<file path="src/rtl/quad_decoder_pkg.sv">
// Shared encodings and transition classification for the quadrature decoder.
// States are the {A,B} filtered pair; the up order is 00 -> 10 -> 11 -> 01 -> 00.
package quad_decoder_pkg;

   localparam logic [1:0] ST_00 = 2'b00;
   localparam logic [1:0] ST_10 = 2'b10;
   localparam logic [1:0] ST_11 = 2'b11;
   localparam logic [1:0] ST_01 = 2'b01;

   localparam logic DIR_UP = 1'b1;
   localparam logic DIR_DN = 1'b0;

   typedef enum logic [1:0] {
      TR_NONE,
      TR_UP,
      TR_DN,
      TR_BAD
   } trans_t;

   function automatic logic [1:0] next_up(input logic [1:0] s);
      case (s)
         ST_00:   return ST_10;
         ST_10:   return ST_11;
         ST_11:   return ST_01;
         default: return ST_00;
      endcase
   endfunction

   // A down step is an up step read backwards; anything else that moved is a double-bit jump.
   function automatic trans_t classify(input logic [1:0] prev, input logic [1:0] cur);
      if (cur == prev)
         return TR_NONE;
      else if (cur == next_up(prev))
         return TR_UP;
      else if (prev == next_up(cur))
         return TR_DN;
      else
         return TR_BAD;
   endfunction

endpackage

</file>
<file path="src/rtl/quad_decoder_debounce_filter.sv">
// Per-channel two-flop synchronizer followed by a stable-count debounce filter.
// filt follows the synchronized pin only after DEBOUNCE consecutive differing samples.
module debounce_filter #(
   parameter int DEBOUNCE = 4
) (
   input  logic clk,
   input  logic reset,
   input  logic pin,
   output logic sync,
   output logic filt
);

   localparam int CW = (DEBOUNCE < 2) ? 1 : $clog2(DEBOUNCE);

   logic          s1;
   logic [CW-1:0] stable;

   // Synchronizer runs through reset so the seed below sees live pin levels.
   always_ff @(posedge clk) begin
      s1   <= pin;
      sync <= s1;
   end

   always_ff @(posedge clk) begin
      if (reset) begin
         filt   <= sync;
         stable <= '0;
      end else if (sync != filt) begin
         if (stable == CW'(DEBOUNCE - 1)) begin
            filt   <= sync;
            stable <= '0;
         end else begin
            stable <= stable + CW'(1);
         end
      end else begin
         stable <= '0;
      end
   end

endmodule

</file>
<file path="src/rtl/quad_decoder.sv">
// Quadrature encoder decoder: debounced A/B channels drive a wrapping position count,
// a direction flag, a one-cycle step pulse and a sticky illegal-transition flag.
module quad_decoder
   import quad_decoder_pkg::*;
#(
   parameter int WIDTH    = 8,
   parameter int DEBOUNCE = 4
) (
   input  logic             clk,
   input  logic             reset,
   input  logic             a_in,
   input  logic             b_in,
   input  logic             clear,
   output logic [WIDTH-1:0] count,
   output logic             dir,
   output logic             step,
   output logic             error
);

   logic       sync_a, sync_b;
   logic       filt_a, filt_b;
   logic [1:0] prev;
   trans_t     tr;

   debounce_filter #(.DEBOUNCE(DEBOUNCE)) u_filt_a (
      .clk   (clk),
      .reset (reset),
      .pin   (a_in),
      .sync  (sync_a),
      .filt  (filt_a)
   );

   debounce_filter #(.DEBOUNCE(DEBOUNCE)) u_filt_b (
      .clk   (clk),
      .reset (reset),
      .pin   (b_in),
      .sync  (sync_b),
      .filt  (filt_b)
   );

   always_comb tr = classify(prev, {filt_a, filt_b});

   // prev seeds from the same synchronized levels as filt, so a resting encoder decodes as no-change.
   always_ff @(posedge clk) begin
      if (reset) begin
         prev  <= {sync_a, sync_b};
         count <= '0;
         dir   <= DIR_UP;
         step  <= 1'b0;
         error <= 1'b0;
      end else begin
         prev <= {filt_a, filt_b};
         step <= (tr == TR_UP) || (tr == TR_DN);
         case (tr)
            TR_UP: begin
               count <= count + WIDTH'(1);
               dir   <= DIR_UP;
            end
            TR_DN: begin
               count <= count - WIDTH'(1);
               dir   <= DIR_DN;
            end
            TR_BAD:  error <= 1'b1;
            default: ;
         endcase
         // clear overrides the count and error updates but leaves step and dir alone.
         if (clear) begin
            count <= '0;
            error <= 1'b0;
         end
      end
   end

endmodule

</file>
<file path="config.mk">
export PLATFORM = asap7
export DESIGN_NAME = quad_decoder
export DESIGN_NICKNAME = d
export VERILOG_FILES = /design/src/rtl/quad_decoder_pkg.sv /design/src/rtl/quad_decoder_debounce_filter.sv /design/src/rtl/quad_decoder.sv
export SDC_FILE = /design/constraint.sdc
export NUM_CORES = 1
export LEC_CHECK = 0
export BUFFER_PORTS_ARGS = -buffer_cell BUFx2_ASAP7_75t_R
export CAP_MARGIN = 20
export CORE_MARGIN = 1.2
export CORE_UTILIZATION = 30
export CORNER = TC
export CTS_CLUSTER_SIZE = 25
export DETAILED_ROUTE_END_ITERATION = 10
export SYNTH_ARGS = -nofsm -noshare
export SYNTH_HDL_FRONTEND = slang
export SYNTH_SLANG_ARGS = --single-unit
</file>
<file path="constraint.sdc">
# times in ps, capacitances in fF
create_clock -name clk -period 385 [get_ports clk]
set_input_delay 38.5 -clock clk [delete_from_list [all_inputs] [get_ports clk]]
set_output_delay 38.5 -clock clk [all_outputs]
set_load 3 [all_outputs]
</file>
==> Yosys cells after proc, flatten, opt, wreduce, memory -nomap -nowiden <==
Cells that the tools add are included.
Widths: inputs -> output; s select.
{ "totals": {"mem_bits_rw": 0, "output_inout_bits": 11, "wordCells": 63, "reg_bits": 23, "n_memories": 0, "mem_bits_ro": 0, "latch_bits": 0, "in_bits": 5} }
{ "op_classes": {"addsub": 4, "magnitude_cmp": 0, "muxes": 17, "n_bitwise": 2, "n_mul": 0, "div_mod_pow": 0, "shifts": 0, "reduce_logical": 13, "eq_ne": 14} }
{ "op_table": {"columns": ["operator", "n"], "rows": [
  ["$eq 2x2->1 const B", 8],
  ["$pmux 8 s2", 1],
  ["$mux 2", 6],
  ["$pmux 2 s3", 2],
  ["$reduce_bool 2->1", 5],
  ["$add 8x1->8 const B", 1],
  ["$sub 8x1->8 const B", 1],
  ["$mux 1", 7],
  ["$eq 2x2->1", 3],
  ["$reduce_or 3->1", 2],
  ["$add 2x1->2 const B", 2],
  ["$logic_not 2->1", 2],
  ["$reduce_and 2->1", 2],
  ["$eq 2x1->1 const B", 1],
  ["$ne 1x1->1", 2],
  ["$not 1->1", 2],
  ["$pmux 1 s2", 1],
  ["$reduce_or 2->1", 1],
  ["$logic_or 1x1->1", 1]
]} }

==> Depth between registers and ports, before layout <==
{ "depth": {"ltp_word": 12, "ltp_mapped": 9, "mapped_depth_nobuf": 8} }

==> Cells and area by module <==
Synthesis repeated with hierarchy kept, for this count alone.
{ "unflattened": {"hier_cells": 122, "area_unflattened_um2": 16.854} }
{ "modules_own_cells": {"columns": ["mod", "n_inst", "area_each_um2", "seq_area_each_um2", "cells_each"], "rows": [
  ["quad_decoder", 1, 11.781, 3.791, 90],
  ["debounce_filter", 2, 2.537, 1.458, 16]
]} }

==> Least setup slack after synthesis <==
OpenSTA, ideal clock, no wires.
{ "synth_path": {"path_type": "register -> register", "start": "register u_filt_a.filt", "end": "register count[6]", "n_path_buf": 1, "setup_ps": 17.9, "period_less_slack_ps": 346.5, "slack_ps": 38.5, "required_ps": 367.1, "arrival_time_ps": 328.7, "stages_incl_launch_ff": 10, "cell_sequence": "DFFHQNx1 > BUFx6f > XNOR2x1 > AND2x2 > FAx1 > AND4x1 > AND4x2 > OA21x2 > XNOR2x2 > AND2x2"} }
{ "synth_between": {"elab_chain_len": 10, "word_cells_on_any_way": 16, "classes_between": "eq/ne (7); mux (7); reduce/logical (2)"} }
{ "synth_rtl": {"columns": ["element", "line", "rtl"], "rows": [
  ["start: declaration", "quad_decoder_debounce_filter.sv:10", "output logic filt"],
  ["start signal: assignment", "quad_decoder_debounce_filter.sv:26", "filt <= sync;"],
  ["start signal: assignment", "quad_decoder_debounce_filter.sv:30", "filt <= sync;"],
  ["$eq 2x2->1 or $logic_not 2->1 (tied branches)", "quad_decoder_pkg.sv:21", "case (s)"],
  ["$pmux 2 s3", "quad_decoder_pkg.sv:21", null],
  ["$mux 2", "quad_decoder_pkg.sv:33", "else if (cur == next_up(prev))"],
  ["$mux 2", "quad_decoder_pkg.sv:31", "if (cur == prev)"],
  ["$eq 2x2->1", "quad_decoder_pkg.sv:35", "else if (prev == next_up(cur))"],
  ["$mux 1", "quad_decoder_pkg.sv:35", null],
  ["$mux 2", "quad_decoder_pkg.sv:33", null],
  ["$mux 2 (*)", "quad_decoder_pkg.sv:31", null],
  ["$eq 2x2->1 or $eq 2x1->1 (tied branches)", "quad_decoder.sv:54", "case (tr)"],
  ["$pmux 8 s2 or $reduce_bool 2->1 (tied branches)", null, null],
  ["end signal: assignment", "quad_decoder.sv:56", "count <= count + WIDTH'(1);"],
  ["end signal: assignment", "quad_decoder.sv:60", "count <= count - WIDTH'(1);"],
  ["end: declaration", "quad_decoder.sv:14", "output logic [WIDTH-1:0] count,"]
]} }
Every way passes the cells marked *; elsewhere a longest branch is shown, timed or not. The select of a mux whose other input is x is not followed.
A chain may end at the register's enable or synchronous reset.

==> Final worst setup path <==
{ "layout_path": {"start": "register prev[1]", "end": "register count[6]"} }
{ "layout_between": {"elab_chain_len": 8, "word_cells_on_any_way": 15, "classes_between": "eq/ne (7); mux (6); reduce/logical (2)"} }
{ "layout_rtl": {"columns": ["element", "line", "rtl"], "rows": [
  ["start: declaration", "quad_decoder.sv:22", "logic [1:0] prev;"],
  ["start signal: assignment", "quad_decoder.sv:46", "prev <= {sync_a, sync_b};"],
  ["start signal: assignment", "quad_decoder.sv:52", "prev <= {filt_a, filt_b};"],
  ["$eq 2x2->1 or $logic_not 2->1 (tied branches)", "quad_decoder_pkg.sv:21", null],
  ["$pmux 2 s3", "quad_decoder_pkg.sv:21", null],
  ["$mux 2", "quad_decoder_pkg.sv:31", null],
  ["$eq 2x2->1", "quad_decoder_pkg.sv:33", null],
  ["$mux 2", "quad_decoder_pkg.sv:33", null],
  ["$mux 2 (*)", "quad_decoder_pkg.sv:31", null],
  ["$eq 2x2->1 or $eq 2x1->1 (tied branches)", "quad_decoder.sv:54", null],
  ["$pmux 8 s2 or $reduce_bool 2->1 (tied branches)", null, null]
]} }
Marks and branches as above.

==> flow_metrics.py <==
metrics = {
    "floorplanning": {
        "die_h_um": 9.94,
        "start_util": 0.314,
        "floorplan.die.width_um": 9.94,
        "ports": 16,
        "floorplan.core_area_um2": 54.3,
        "die_area_um2": 98.7,
        "core.rowCount": 27,
    },
    "clocking": {
        "clock_latency_ps": 50,
        "cts-root-to-sink-buffers": 2,
        "htreeDepth": 1,
        "cts_inserted_buffers": 3,
        "cts_tree": "done",
        "clockRootBuffer": "BUFx2_ASAP7_75t_R",
        "cts.sink_count": 23,
        "clkSlewWorstSetupHoldPaths_ps": 42,
    },
    "outcome": {
        "outcome": "finished, final reports clean",
    },
    "finish": {
        "design.final.nets": 150,
        "drive_above_1_share": 0.441,
        "areaGrowthSynthToFinish_pct": 20.5,
        "final_core_utilization": 0.378,
        "antenna_cells_inserted": 0,
    },
    "synth": {
        "ys_ff_latch": 23,
        "yosysUniqueCellTypes": 27,
        "ys_seq_area_frac": 0.393,
        "syn_area_um2": 17.0,
        "main_combinational_cell_family_by_area_after_synthesis": "simple AND/OR/NAND/NOR gates",
        "ys_warnings": 1,
        "syn_inst": 120,
        "synth-adder-area-share": 0.0205,
        "yosys.area_share.xor_xnor": 0.170,
        "syn_nets": 126,
        "synth-compound-area-share": 0.148,
        "synthSimpleGateAreaFrac": 0.206,
        "synth.avg_cell_area_um2": 0.142,
    },
    "power": {
        "power.ir.vdd_worst_mv": 1.92,
        "power.density_cell_area_nw_per_um2": 10600,
        "p_leak_nw": 16.9,
    },
    "sta": {
        "finalSetupViolCount": 0,
        "tns_ps": 0,
        "max_freq_ghz": 2.90,
        "timing.final.crit_period_ps": 344,
        "worst_slew_pin_slew_ps": 95.9,
        "final_max_slew_viol_count": 0,
        "worst_clock_skew_ps": 3.83,
        "rsz0062_at_grt": "no",
        "post-route-period-util": 0.894,
        "hold_viol": 0,
        "slew_headroom": 0.700,
    },
    "setup_path": {
        "r2r_end": "count[6]",
        "crit-reg2reg-launch": "prev[1]",
        "endpoint_kind": "flip-flop",
        "crit_fanout": 10,
        "cp_data_arrival_time_ps": 385,
        "worst_ep_required_time_ps": 425,
        "critical_path.startpoint_type": "flip-flop",
        "r2r_setup_slack_ps": 41,
        "timing.setup.critical_path_class": "reg -> reg",
        "timing.reg2reg.worst_path_depth": 8,
    },
    "route": {
        "drcViolationCount": 0,
        "m2_length_um": 105,
        "dr.first_iter.drc_count": 9,
        "drt_pass_1_iters": 2,
        "wl_per_cell_um": 1.23,
        "viasPerCell": 5.24,
        "m3WireLength_um": 117,
        "total_routed_wirelength_um": 243,
        "m4_wirelength_um": 14,
        "detail-route-antenna-nets": 0,
        "vias": 1032,
    },
    "hold_path": {
        "holdCritStartpoint": "a_in",
        "whs_endpoint": "u_filt_a.s1",
        "hp-class": "in -> reg",
        "worstHoldPathCells": 3,
    },
    "placed_design": {
        "port_buffers": 15,
        "place_hpwl_um": 198,
        "routabilityCongestion": 0.493,
    },
    "global_route": {
        "grt_pass1_vias": 941,
        "overflow": 0,
        "grt_first_pass_wirelength_um": 410,
        "gr-usage-all-layers": 0.0314,
        "grt_start_max_net_pins": 15,
    },
    "run": {
        "maxCapViolations": 0,
    },
}
## cells in the final DEF (no fill, tap or decap)
master,netlist,routed
OR4x1_ASAP7_75t_R,1,1
NAND3x1_ASAP7_75t_R,1,1
AOI211x1_ASAP7_75t_R,2,2
OA211x2_ASAP7_75t_R,3,3
INVx1_ASAP7_75t_R,14,14
OAI21x1_ASAP7_75t_R,4,4
BUFx24_ASAP7_75t_R,0,1
AND2x2_ASAP7_75t_R,10,10
AND3x1_ASAP7_75t_R,6,6
BUFx3_ASAP7_75t_R,0,2
DFFHQNx1_ASAP7_75t_R,23,23
XNOR2x1_ASAP7_75t_R,1,1
AND4x1_ASAP7_75t_R,3,3
NAND2x1_ASAP7_75t_R,3,3
XOR2x2_ASAP7_75t_R,7,7
BUFx2_ASAP7_75t_R,2,24
FAx1_ASAP7_75t_R,1,1
AO21x1_ASAP7_75t_R,4,4
AOI21x1_ASAP7_75t_R,6,6
AND4x2_ASAP7_75t_R,1,1
OR4x2_ASAP7_75t_R,1,1
XNOR2x2_ASAP7_75t_R,10,10
AND5x1_ASAP7_75t_R,1,1
OR5x1_ASAP7_75t_R,2,2
OA21x2_ASAP7_75t_R,3,3
MAJx3_ASAP7_75t_R,1,1
NOR2x1_ASAP7_75t_R,2,2
OR3x1_ASAP7_75t_R,6,6
## stage by stage
step,area [µm²],cells,total power [W],setup slack (ps),hold WS [ps]
after floorplan,17.0,120,0.000155,38.5,27.9
after global placement,19.4,187,0.000164,47.6,42.9
after detailed placement,19.4,187,0.000164,41.7,42.9
after CTS,20.5,197,0.000220,38.1,14.0
after global routing,20.5,197,0.000226,29.4,12.9
final,20.5,197,0.000218,40.8,15.4
## synth_stat cells
master	count	area [µm²]
AO21x1_ASAP7_75t_R	4	0.350
OAI21x1_ASAP7_75t_R	4	0.467
BUFx2_ASAP7_75t_R	2	0.146
MAJx3_ASAP7_75t_R	1	0.146
OR3x1_ASAP7_75t_R	6	0.525
AOI211x1_ASAP7_75t_R	2	0.350
XNOR2x1_ASAP7_75t_R	1	0.175
XOR2x2_ASAP7_75t_R	7	1.12
DFFHQNx1_ASAP7_75t_R	23	6.71
FAx1_ASAP7_75t_R	1	0.204
AND4x1_ASAP7_75t_R	3	0.306
AOI21x1_ASAP7_75t_R	6	0.700
NAND2x1_ASAP7_75t_R	3	0.262
AND5x1_ASAP7_75t_R	1	0.117
NOR2x1_ASAP7_75t_R	2	0.175
BUFx6f_ASAP7_75t_R	2	0.292
NAND3x1_ASAP7_75t_R	1	0.160
OR4x1_ASAP7_75t_R	1	0.102
OR4x2_ASAP7_75t_R	1	0.117
INVx1_ASAP7_75t_R	14	0.612
OA21x2_ASAP7_75t_R	3	0.306
AND4x2_ASAP7_75t_R	1	0.117
OA211x2_ASAP7_75t_R	3	0.350
AND2x2_ASAP7_75t_R	10	0.875
OR5x1_ASAP7_75t_R	2	0.233
XNOR2x2_ASAP7_75t_R	10	1.60
AND3x1_ASAP7_75t_R	6	0.525
## cell type report
class                   count  area [µm²]
fillers                   269        33.8
multi-input cells          79        9.29
flip-flops and latches     23        6.71
repair buffers             23        1.71
well taps                  54        1.57
clock buffers               4       0.656
inverters                  14       0.612
## flip-flops by register name, indices dropped and copies added (netlist names)
signal	count
count	8
prev	2
u_filt_a.stable	2
u_filt_b.stable	2
dir	1
error	1
step	1
u_filt_a.filt	1
u_filt_a.s1	1
u_filt_a.sync	1
u_filt_b.filt	1
u_filt_b.s1	1
u_filt_b.sync	1
## layer usage
layer | track usage | part of all wire | vias up
M5 | 0.00683 | 0.025 | 0
M2 | 0.0698 | 0.43 | 537
M6 | 0 | 0 | 0
M7 | 0 | 0 | -
M1 | - | - | 446
M4 | 0.0144 | 0.058 | 9
M3 | 0.0615 | 0.48 | 40
## repair_timing
item,CTS,global route
endpoints found under the hold margin,3,0
resized for setup,0,0
hold buffers,6,0
setup buffers,0,0
## kinds of logic after synthesis
logic type,Yosys count
buffers and inverters,18
adders and majority gates,2
DFF,23
xor gates and xnor gates,18
and+or+nand+nor,37
AOI/OAI and AO/OA,22
## critical path, stage by stage (launching register included)
cell and delay, ps:
DFFHQNx1_ASAP7_75t_R 69, XOR2x2_ASAP7_75t_R 46, AND2x2_ASAP7_75t_R 29, FAx1_ASAP7_75t_R 49
AND4x1_ASAP7_75t_R 43, AND4x2_ASAP7_75t_R 35, OA21x2_ASAP7_75t_R 22, XNOR2x2_ASAP7_75t_R 22
AND2x2_ASAP7_75t_R 19
## how the worst max path moves through the flow
stage / from / to / slack (ps) / cells after the start
CTS: prev[1] / count[6] / 38 / 8
detailed placement: prev[1] / count[6] / 42 / 8
global placement: prev[1] / count[6] / 48 / 8
global route: prev[1] / count[6] / 29 / 8
finish: prev[1] / count[6] / 41 / 8
floorplan: u_filt_a.filt / count[6] / 38 / 9
## power by group
part / switching, W / internal (W)
clock network: 0.0000230 / 0.0000338
logic: 0.0000328 / 0.0000402
registers: 0.00000849 / 0.0000800
total: 0.0000643 / 0.000154
No activity file was read; power rests on OpenSTA's default activity.
